### config.mk
export PLATFORM = ihp-sg13g2
export DESIGN_NAME = fetch_redirect_ctrl
export DESIGN_NICKNAME = d
export VERILOG_FILES = /design/src/rtl/fetch_redirect_ctrl_pkg.sv /design/src/rtl/fetch_redirect_ctrl_load_use_detect.sv /design/src/rtl/fetch_redirect_ctrl.sv
export SDC_FILE = /design/constraint.sdc
export NUM_CORES = 1
export LEC_CHECK = 0
export BUFFER_PORTS_ARGS = -buffer_cell sg13g2_buf_2
export CAP_MARGIN = 20
export CELL_PAD_IN_SITES_DETAIL_PLACEMENT = 1
export CELL_PAD_IN_SITES_GLOBAL_PLACEMENT = 1
export CORE_AREA = 20 20 103 167
export CTS_BUF_LIST = sg13g2_buf_2
export DETAILED_ROUTE_END_ITERATION = 7
export DIE_AREA = 0 0 123 187
export PLACE_DENSITY = 0.85
export SYNTH_ARGS = -nofsm -noshare
export SYNTH_HDL_FRONTEND = slang
export SYNTH_SLANG_ARGS = --single-unit
### constraint.sdc
create_clock -name clk -period 1.6 [get_ports clk]
set_input_delay 0.32 -clock clk [delete_from_list [all_inputs] [get_ports clk]]
set_output_delay 0.32 -clock clk [all_outputs]
set_load 0.01 [all_outputs]
### src/rtl/fetch_redirect_ctrl_pkg.sv
// Shared types for the fetch redirect controller and the fetch-side integration.
// redirect_t carries a REDIR_AWIDTH-bit target; the controller's AWIDTH must not exceed it.
package fetch_redirect_ctrl_pkg;

    localparam int REDIR_AWIDTH = 32;

    typedef enum logic {
        REDIR_RUN     = 1'b0,
        REDIR_PENDING = 1'b1
    } redir_state_e;

    typedef struct packed {
        logic                    taken;
        logic                    jump;
        logic [REDIR_AWIDTH-1:0] target;
    } redirect_t;

    // Build a redirect record; fetch only accepts word-aligned targets, so the
    // two low bits are cleared here once for every consumer.
    function automatic redirect_t make_redirect(input logic                    taken,
                                                input logic                    jump,
                                                input logic [REDIR_AWIDTH-1:0] target);
        redirect_t r;
        r.taken  = taken;
        r.jump   = jump;
        r.target = target & ~REDIR_AWIDTH'(3);
        return r;
    endfunction

endpackage

### src/rtl/fetch_redirect_ctrl_load_use_detect.sv
// Combinational load-use hazard comparator: flags a decode instruction that
// reads the destination of a load currently in execute (x0 never hazards).
module load_use_detect #(
    parameter int RWIDTH = 5
) (
    input  logic [RWIDTH-1:0] id_rs1,
    input  logic [RWIDTH-1:0] id_rs2,
    input  logic              id_use_rs1,
    input  logic              id_use_rs2,
    input  logic              ex_valid,
    input  logic [RWIDTH-1:0] ex_rd,
    input  logic              ex_is_load,
    output logic              lu
);

    logic rs1_hit;
    logic rs2_hit;

    assign rs1_hit = id_use_rs1 && (id_rs1 == ex_rd);
    assign rs2_hit = id_use_rs2 && (id_rs2 == ex_rd);
    assign lu      = ex_valid && ex_is_load && (ex_rd != '0) && (rs1_hit || rs2_hit);

endmodule

### src/rtl/fetch_redirect_ctrl.sv
// Fetch redirect / hazard controller. Issues branch/jump redirects to fetch
// combinationally, inserts load-use bubbles, and parks a redirect that resolves
// during a memory stall until the stall releases.
// Optional macro REDIRECT_PERF_EN adds stall-cycle and flush performance counters.
module fetch_redirect_ctrl
    import fetch_redirect_ctrl_pkg::*;
#(
    parameter int AWIDTH = 32,
    parameter int RWIDTH = 5,
    parameter int CWIDTH = 32
) (
    input  logic              clk,
    input  logic              rst,
    input  logic [RWIDTH-1:0] id_rs1_i,
    input  logic [RWIDTH-1:0] id_rs2_i,
    input  logic              id_use_rs1_i,
    input  logic              id_use_rs2_i,
    input  logic              ex_valid_i,
    input  logic [RWIDTH-1:0] ex_rd_i,
    input  logic              ex_is_load_i,
    input  logic              ex_branch_taken_i,
    input  logic              ex_jump_i,
    input  logic [AWIDTH-1:0] ex_target_i,
    input  logic              mem_stall_i,
    output logic              stall_o,
    output logic              flush_o,
    output logic              branch_taken_o,
    output logic              jump_o,
    output logic [AWIDTH-1:0] branch_target_o,
    output logic              ex_bubble_o,
    output logic [CWIDTH-1:0] stall_cycles_o,
    output logic [CWIDTH-1:0] flush_count_o
);

    redir_state_e state_q;
    redir_state_e state_d;
    redirect_t    pend_q;
    redirect_t    cur_redir;
    redirect_t    out_redir;
    logic         redir;
    logic         lu;

    assign redir     = ex_valid_i && (ex_branch_taken_i || ex_jump_i);
    assign cur_redir = make_redirect(ex_branch_taken_i, ex_jump_i, REDIR_AWIDTH'(ex_target_i));

    load_use_detect #(
        .RWIDTH (RWIDTH)
    ) u_load_use_detect (
        .id_rs1     (id_rs1_i),
        .id_rs2     (id_rs2_i),
        .id_use_rs1 (id_use_rs1_i),
        .id_use_rs2 (id_use_rs2_i),
        .ex_valid   (ex_valid_i),
        .ex_rd      (ex_rd_i),
        .ex_is_load (ex_is_load_i),
        .lu         (lu)
    );

    // State register
    always_ff @(posedge clk or posedge rst) begin
        if (rst) begin
            state_q <= REDIR_RUN;
        end else begin
            state_q <= state_d;
        end
    end

    // Capture a redirect that resolves while memory is stalled; later ex
    // inputs are ignored until it has been issued.
    always_ff @(posedge clk or posedge rst) begin
        if (rst) begin
            pend_q <= '0;
        end else if (state_q == REDIR_RUN && mem_stall_i && redir) begin
            pend_q <= cur_redir;
        end
    end

    // Next-state: park on a stalled redirect, release on the first unstalled cycle
    always_comb begin
        state_d = state_q;
        case (state_q)
            REDIR_RUN:     if (mem_stall_i && redir) state_d = REDIR_PENDING;
            REDIR_PENDING: if (!mem_stall_i)         state_d = REDIR_RUN;
            default:       state_d = REDIR_RUN;
        endcase
    end

    // Outputs: redirect beats load-use beats idle; everything is quiet in reset
    always_comb begin
        stall_o     = 1'b0;
        flush_o     = 1'b0;
        ex_bubble_o = 1'b0;
        out_redir   = '0;
        if (!rst) begin
            case (state_q)
                REDIR_RUN: begin
                    if (mem_stall_i) begin
                        stall_o = 1'b1;
                    end else if (redir) begin
                        flush_o   = 1'b1;
                        out_redir = cur_redir;
                    end else if (lu) begin
                        stall_o     = 1'b1;
                        ex_bubble_o = 1'b1;
                    end
                end
                REDIR_PENDING: begin
                    if (mem_stall_i) begin
                        stall_o = 1'b1;
                    end else begin
                        // Flush squashes decode, so a coincident load-use is moot.
                        flush_o   = 1'b1;
                        out_redir = pend_q;
                    end
                end
                default: ;
            endcase
        end
    end

    assign branch_taken_o  = out_redir.taken;
    assign jump_o          = out_redir.jump;
    assign branch_target_o = AWIDTH'(out_redir.target);

`ifdef REDIRECT_PERF_EN
    logic [CWIDTH-1:0] stall_cnt_q;
    logic [CWIDTH-1:0] flush_cnt_q;

    // Free-running wrap-around counters of stall and flush cycles
    always_ff @(posedge clk or posedge rst) begin
        if (rst) begin
            stall_cnt_q <= '0;
            flush_cnt_q <= '0;
        end else begin
            if (stall_o) stall_cnt_q <= stall_cnt_q + CWIDTH'(1);
            if (flush_o) flush_cnt_q <= flush_cnt_q + CWIDTH'(1);
        end
    end

    assign stall_cycles_o = stall_cnt_q;
    assign flush_count_o  = flush_cnt_q;
`else
    assign stall_cycles_o = '0;
    assign flush_count_o  = '0;
`endif

endmodule

==> results of run 1 <==
metal layers:
metal   up-vias  global-route usage, %  share of wire, %
Metal1      956                      -                 -
Metal4        0                      0              0.76
Metal3       23                   9.54                44
Metal2      880                   17.9                56
Metal5        -                      0                 0
worst max-delay path, delay by kind of cell (launching register included):
family                 cells  cell delay, ps
buffers and inverters      3             340
AOI/OAI and AO/OA          1             120
and+or+nand+nor            2             250
DFF                        1             210
layout make-up:
class / instances / area [um2] / share of cell area, %
Multi-Input combinational cell: 128 / 1530 / 31.9
Tie cell: 66 / 479 / 10.0
Inverter: 2 / 14.5 / 0.303
Timing Repair Buffer: 114 / 1030 / 21.5
Sequential cell: 33 / 1620 / 33.8
Clock buffer: 9 / 81.6 / 1.71
Clock inverter: 7 / 38.1 / 0.796
flip-flops by register name (all words and copies together) (netlist names):
signal,flops
pend_q,32
state_q,1
power breakdown:
part           switching (mW)  internal (mW)
Sequential             0.0568           1.32
Clock                   0.197          0.124
Combinational           0.182          0.186
Total                   0.436           1.63
per-stage QoR:
stage,cell area (um2),power (mW),cells,hold slack (ps),setup slack [ps]
floorplan,4310,1.64,309,300,273
global placement,4650,1.73,343,310,113
detailed placement,4650,1.75,343,311,108
CTS,4770,2.06,359,265,26.1
global route,4790,2.15,359,240,0.615
finish,4790,2.06,359,274,115
logic make-up after synthesis:
group                     after synthesis  synth area share (%)
and+or+nand+nor                        51                  11.1
muxes                                  32                  15.1
other                                   1                 0.189
DFF                                    33                  42.1
AOI/OAI and AO/OA                      35                  9.80
buffers and inverters                  82                  17.9
xor gates and xnor gates               10                  3.78
worst max-delay path by stage:
stage                                to  slack, ps  depth (start not counted)
CTS                 branch_target_o[29]         30                          6
global route         branch_target_o[9]        0.6                          6
floorplan                       stall_o        270                          4
detailed placement  branch_target_o[29]        110                          7
finish              branch_target_o[30]        120                          6
global placement    branch_target_o[29]        110                          7
cell usage in the layout, fill, tap and decap left out, drive strengths merged:
cell / instances
buf: 123
tielo: 66
a22oi: 33
dfrbpq: 33
nor2: 33
mux2: 32
inv: 9
xor2: 8
nor4: 5
nor2b: 3
nand3: 2
xnor2: 2
and2: 2
nand2: 2
or2: 1
nand2b: 1
and3: 1
a21oi: 1
nor3: 1
o21ai: 1
==> impl_metrics.ini, run 1 <==
[grt]
grt_usage_pct = 6.54
grt_pass1_wl_um = 15900
grt_pass1_vias = 2004
antenna_found_initial = 0
grt_max_degree = 9
grt_overflow = 0

[clocking]
cts_tree = done
cts_sinks = 33
clkLatencyLatePin_ps = 240
cts_root_buf = buf_2
cts-resized-gates = 0
cts.clk_slew.worst_paths_ps = 60
ctsHtreeMaxLevel = 3
cts.hold.buffers_added = 0
clk_path_buf_depth = 2
cts_setup_buffers = 0
numCtsBuffers = 9

[yosys]
syn_inst = 244
netlist_top_cells_area = dfrbpq_1 (42%), mux2_1 (15%), buf_1 (13%), a22oi_1 (9.3%), nor2_1 (6.0%)
ys.warnings.count = 1
seq_area_frac_synth_pct = 42.1
ys.flop_type = dfrbpq_1
synth_area_um2 = 3840
synth_cell_types = 26
synth_commonest_cells = buf_1 (70), a22oi_1 (33), dfrbpq_1 (33), mux2_1 (32), nor2_1 (32)
yosysTopAreaCellShare_pct = 42.1
yosysMostFrequentCell = buf_1
syn_avg_cell_area_um2 = 15.7
ys_ff_latch = 33
synth_top_cell_by_area = dfrbpq_1

[timing]
worstMarginPinSlew_ps = 234
tns_ps = 0
drv_fanout = 0
hold_viol = 0
slew_viol_final = 0
post-route-min-period_ps = 1480
finClkSkew_ps = 5.68
slew_headroom_pct = 90.7
fin_crit_sh_pct = 92.8
setup_violations = 0
fmax_ghz = 0.674
rsz0062_at_grt = false

[setup_path]
critPathRequiredTime_ps = 1280
r2r_start = state_q
crit_start = state_q
crit_fanout = 8
cp.arrival_ps = 1160
crit_chain = nor4_2 -> buf_8 -> buf_1 -> a22oi_1 -> nor2_1 -> buf_2
r2r_cells = 5
crit_path_max_incr_delay_ps = 210
start_kind = flip-flop
r2r_end = pend_q[12]
slowest_stage = dfrbpq_1
endpoint_kind = output port
critPathKind = reg2out
reg2reg_slack_ps = 460

[drt]
wl_metal3_um = 4820
num_vias = 1859
metal2_length_um = 6150
vias_per_cell = 5.18
wl_metal4_um = 84
drc = 0
firstDrtPassIters = 4
ant_nets = 0
wirelength_um = 11000
wire_per_inst_um = 30.8
drt_iter0_markers = 101

[flow_run]
cap_violations = 0

[final_layout]
nFillCells = 895
drive_gt1_share_pct = 30.6
final_nets = 410
postLayoutCoreUtil_pct = 40.4
syn2layout_area_growth_pct = 24.7
antennaDiodeCount = 0

[worst_hold_path]
hp-start = ex_target_i[20]
worstHoldEndpoint = pend_q[20]
hold_depth = 2
worstHoldPathType = in2reg

[floorplan]
start_util_pct = 32.4
core_region_area_um2 = 11900
rows = 38
io_pins = 157
die-area_um2 = 23000
die-width_um = 123
die_h_um = 187
tap_cells = 0

[power]
leakagePower_nw = 427
vdd_drop_max_v = 0.00225
power_density_nw_per_um2 = 431

[placement]
dp_hpwl_um = 9470
io_buffers = 88
gp_congestion = 0.621

[status]
status = finished, final reports clean
(Power assumes the default switching activity.)
==> run 2: changes to the inputs <==
Settings changed: CORE_AREA 20 20 103 167 to 18 18 101 165, DIE_AREA 0 0 123 187 to 0 0 119 183.
==> run 2 against run 1 <==
Clock skew is 0.87 ps higher. Highest routed layer unchanged. Core utilization is 0.50 points higher. Sequential cell count stayed put. Worst setup slack hardly changed. Largest power group unchanged. Design area is 1.3% higher. Non-clock buffer count is 6 higher.
==> impl_metrics.ini, run 2 (synthesized netlist as in run 1, its figures left out) <==
[grt]
grt_overflow = 0
grt_pass1_vias = 2015
antenna_found_initial = 0
grt_max_degree = 9
grt_usage_pct = 6.69
grt_pass1_wl_um = 15700

[timing]
setup_violations = 0
drv_fanout = 0
hold_viol = 0
rsz0062_at_grt = false
fmax_ghz = 0.674
post-route-min-period_ps = 1480
fin_crit_sh_pct = 92.8
tns_ps = 0
finClkSkew_ps = 6.55
worstMarginPinSlew_ps = 221
layout_setup_ws_ps = 116
slew_headroom_pct = 91.2
slew_viol_final = 0

[floorplan]
die_h_um = 183
io_pins = 157
core_region_area_um2 = 11900
start_util_pct = 32.4
tap_cells = 0
die-area_um2 = 21800
rows = 38
die-width_um = 119

[final_layout]
antennaDiodeCount = 0
drive_gt1_share_pct = 31.8
regArea_um2 = 1620
final_area_um2 = 4850
final_nets = 416
largestRegisters = pend_q: 32 flops, state_q: 1 flops
final_cell_mix = buf_2 (104), tielo (66), a22oi_1 (33)
layout_commonest_cell = buf_2
largest_reg_flops = 32
nFillCells = 891
multi_input_area_um2 = 1540
postLayoutCoreUtil_pct = 40.9
syn2layout_area_growth_pct = 26.2
largest-register = pend_q

[clocking]
cts.clk_slew.worst_paths_ps = 60
clkLatencyLatePin_ps = 230
numCtsBuffers = 9
ctsHtreeMaxLevel = 3
clk_path_buf_depth = 2
cts_root_buf = buf_2
cts_sinks = 33
cts_tree = done
cts.hold.buffers_added = 0

[setup_path]
cp.arrival_ps = 1160
crit_path_max_incr_delay_ps = 210
start_kind = flip-flop
critPathBufInv = 3
endpoint_kind = output port
critPathTopFamily = buffers and inverters
critPathRequiredTime_ps = 1280
critPathKind = reg2out
crit_chain = nor4_2 -> buf_2 -> buf_1 -> a22oi_1 -> nor2_1 -> buf_2
crit_fanout = 6
cpMostUsedCell = buf_2
reg2reg_slack_ps = 500
slowest_stage = dfrbpq_2

[drt]
firstDrtPassIters = 4
vias_per_cell = 4.99
wire_per_inst_um = 29.3
drt_iter0_markers = 100
drc = 0
wirelength_um = 10700
num_vias = 1823
ant_nets = 0

[placement]
dp_hpwl_um = 9220
pre_cts_slack_ps = 43.7
gp_congestion = 0.599
io_buffers = 88
postPlaceCellArea_um2 = 4630

[power]
total_power_mw = 2.06
vdd_drop_max_v = 0.00136
leakagePower_nw = 425
power_density_nw_per_um2 = 425

[status]
status = finished, final reports clean

[flow_run]
cap_violations = 0

[worst_hold_path]
worstHoldPathType = in2reg
## run 2: changes by cell type in the layout (fill, tap and decap cells not counted)
cell | before | now
nor2b_1 | 3 | 2
buf_8 | 1 | 0
nor2_2 | 1 | 2
buf_2 | 103 | 104
buf_4 | 2 | 5
nor2b_2 | 0 | 1
nor2_1 | 32 | 31
buf_1 | 17 | 20
dfrbpq_1 | 33 | 32
dfrbpq_2 | 0 | 1
## run 2: final cells by class
cell class	instances	share of cell area (%)
tie cells	66	9.88
repair buffers	120	22.3
clock buffers	9	1.68
multi-input cells	128	31.7
flip-flops and latches	33	33.4
clock inverters	7	0.786
inverters	2	0.299
## run 2: path summary, 6_finish.rpt
path                       cells after the start       startpoint             endpoint
setup / recovery                               6          state_q  branch_target_o[20]
hold / removal                                 2  ex_target_i[15]           pend_q[15]
setup reg to reg                               5          state_q            pend_q[5]
hold reg to reg                                1       pend_q[26]           pend_q[26]
max in group asynchronous                      4              rst            pend_q[8]
min in group asynchronous                      2              rst           pend_q[16]
## run 2: where the power goes
group	internal (mW)	switching [mW]
registers	1.32	0.0570
logic	0.190	0.180
clock network	0.124	0.194
## run 2: through the flow
stage	instances	hold WS, ps
after floorplan	309	300
after global placement	341	310
after detailed placement	341	313
after CTS	357	257
after global routing	365	239
final	365	274
## run 2: metal layers
layer / wire length [um] / vias to the layer above / part of all wire, % / GRT usage, %
Metal3: 4340 / 29 / 41 / 9.56
Metal4: 198 / 0 / 1.9 / 0.300
Metal1: - / 972 / - / -
Metal5: 0 / - / 0 / 0
Metal2: 6150 / 822 / 58 / 17.9
## run 2: what timing repair did
| action | CTS | global route |
|---|---|---|
| pin swaps | 0 | 1 |
| hold endpoints to repair | 0 | 0 |
| setup buffers | 0 | 8 |
| resized for setup | 1 | 9 |
| setup endpoints to repair | 1 | 20 |
==> run 3: changes to the inputs <==
Settings changed: CORE_AREA 18 18 101 165 to 18 18 105 172, DIE_AREA 0 0 119 183 to 0 0 123 190, PLACE_DENSITY 0.85 to 0.82.
Clock period 1.6 ns to 1.3 ns, I/O delays scaled along.
==> run 3 against run 2 <==
The run now ends with setup timing unresolved. Clock skew about the same. Cell count up 1.4%. Via count up 3.6%. Core utilization down 1.9 points. Worst setup slack worse by 190 ps. Die area up 7.3%.
==> impl_metrics.ini, run 3 (synthesized netlist as in run 1, its figures left out) <==
[status]
status = complete, but fails checks
violations = setup timing

[drt]
wire_per_inst_um = 29.8
firstDrtPassIters = 4
ant_nets = 0
drc = 0
drt_iter0_markers = 117
vias_per_cell = 5.10
num_vias = 1888
wirelength_um = 11000

[setup_path]
slowest_stage = dfrbpq_2
r2r_start = state_q
crit_fanout = 8
cpMostUsedCell = buf_2
crit_path_max_incr_delay_ps = 200
critPathKind = reg2out
crit_chain = nor4_2 -> buf_2 -> buf_8 -> buf_16 -> a22oi_1 -> nor2_1 -> buf_2
start_kind = flip-flop
endpoint_kind = output port
r2r_cells = 6
r2r_end = pend_q[9]
reg2reg_slack_ps = 300
cp.arrival_ps = 1120
critPathRequiredTime_ps = 1040

[final_layout]
antennaDiodeCount = 0
layout_commonest_cell = buf_2
largest-register = pend_q
largestRegisters = pend_q: 32 flops, state_q: 1 flops
drive_gt1_share_pct = 34.6
largest_reg_flops = 32
final_cell_mix = buf_2 (102), tielo (66), a22oi_1 (33)
final_cells = 370
final_nets = 421
syn2layout_area_growth_pct = 32.5
postLayoutCoreUtil_pct = 39.0

[clocking]
cts.clk_slew.worst_paths_ps = 60
clk_path_buf_depth = 2
clkLatencyLatePin_ps = 250
cts_sinks = 33
ctsHtreeMaxLevel = 3
cts_tree = done
cts.hold.buffers_added = 0
cts_root_buf = buf_2
numCtsBuffers = 9

[power]
vdd_drop_max_v = 0.00529
leakagePower_nw = 489
power_density_nw_per_um2 = 510

[timing]
setup_violations = 33
hold_viol = 0
tns_ps = -1450
fmax_ghz = 0.726
post-route-min-period_ps = 1380
fin_crit_sh_pct = 106
drv_fanout = 0
slew_headroom_pct = 91.1
whs_ps = 199
rsz0062_at_grt = true
slew_viol_final = 0
finClkSkew_ps = 6.14
worstMarginPinSlew_ps = 224
layout_setup_ws_ps = -78.2

[grt]
grt_pass1_wl_um = 16000
grt_pass1_vias = 2078
grt_max_degree = 9
antenna_found_initial = 0
grt_overflow = 0
grt_usage_pct = 6.39

[placement]
dp_hpwl_um = 9200
io_buffers = 88
place_inst = 344
gp_congestion = 0.595
pre_cts_slack_ps = 13.2

[floorplan]
die-width_um = 123
die_h_um = 190
rows = 40
io_pins = 157
tap_cells = 0
core_region_area_um2 = 13100
start_util_pct = 29.4
die-area_um2 = 23400

[worst_hold_path]
worstHoldEndpoint = state_q
hold_depth = 2
worstHoldPathType = in2reg
hp-start = mem_stall_i

[flow_run]
cap_violations = 0
[run 3: changes by cell type in the layout (fill, tap and decap cells not counted), moves of 2 or more]
cell | previous run | this run
buf_4 | 5 | 7
buf_16 | 0 | 2
buf_8 | 0 | 6
buf_1 | 20 | 17
buf_2 | 104 | 102
[run 3: stage by stage]
step	power, mW	instance area (um2)
2_1_floorplan	2.01	4310
3_3_place_gp	2.14	4760
3_5_place_dp	2.16	4760
4_1_cts	2.59	5040
5_1_grt	2.71	5090
6_report	2.60	5090
[run 3: cell type report]
cell class	count	area (um2)
multi-input combinational	128	1560
timing repair buffer	125	1300
clock inverter	7	38.1
inverter	2	14.5
clock buffer	9	81.6
fill	990	7970
tie	66	479
sequential	33	1620
[run 3: what timing repair did]
| action | 4_1_cts | 5_1_grt |
|---|---|---|
| setup endpoints to repair | 34 | 34 |
| hold endpoints to repair | 0 | 0 |
| setup buffers | 7 | 4 |
| pin swaps | 5 | 11 |
| resized for setup | 10 | 7 |
[run 3: worst max-delay path by stage]
stage / start / to / slack, ps / cells past startpoint
5_1_grt: state_q / branch_target_o[9] / -180 / 7
3_3_place_gp: mem_stall_i / branch_target_o[17] / 20 / 7
4_1_cts: state_q / branch_target_o[17] / -70 / 6
2_1_floorplan: rst / stall_o / 90 / 4
3_5_place_dp: ex_rd_i[0] / ex_bubble_o / 10 / 6
6_report: state_q / branch_target_o[30] / -80 / 7
[run 3: power breakdown]
part           internal (mW)  total (mW)  switching [mW]
clock network          0.152       0.411           0.258
logic                  0.263       0.492           0.229
registers               1.62        1.69          0.0729
[run 3: per-layer routing]
layer | track usage, % | wire (um) | vias to the layer above
Metal4 | 0 | 27 | 0
Metal2 | 17.8 | 6540 | 892
Metal1 | - | - | 982
Metal5 | 0 | 0 | -
Metal3 | 8.92 | 4440 | 14
[run 3: worst max-delay path: cells and delay by family, from the launching register on]
family	cells	cell delay [ps]
buffers and inverters	4	380
AOI/OAI and AO/OA	1	60
DFF	1	200
and+or+nand+nor	2	220
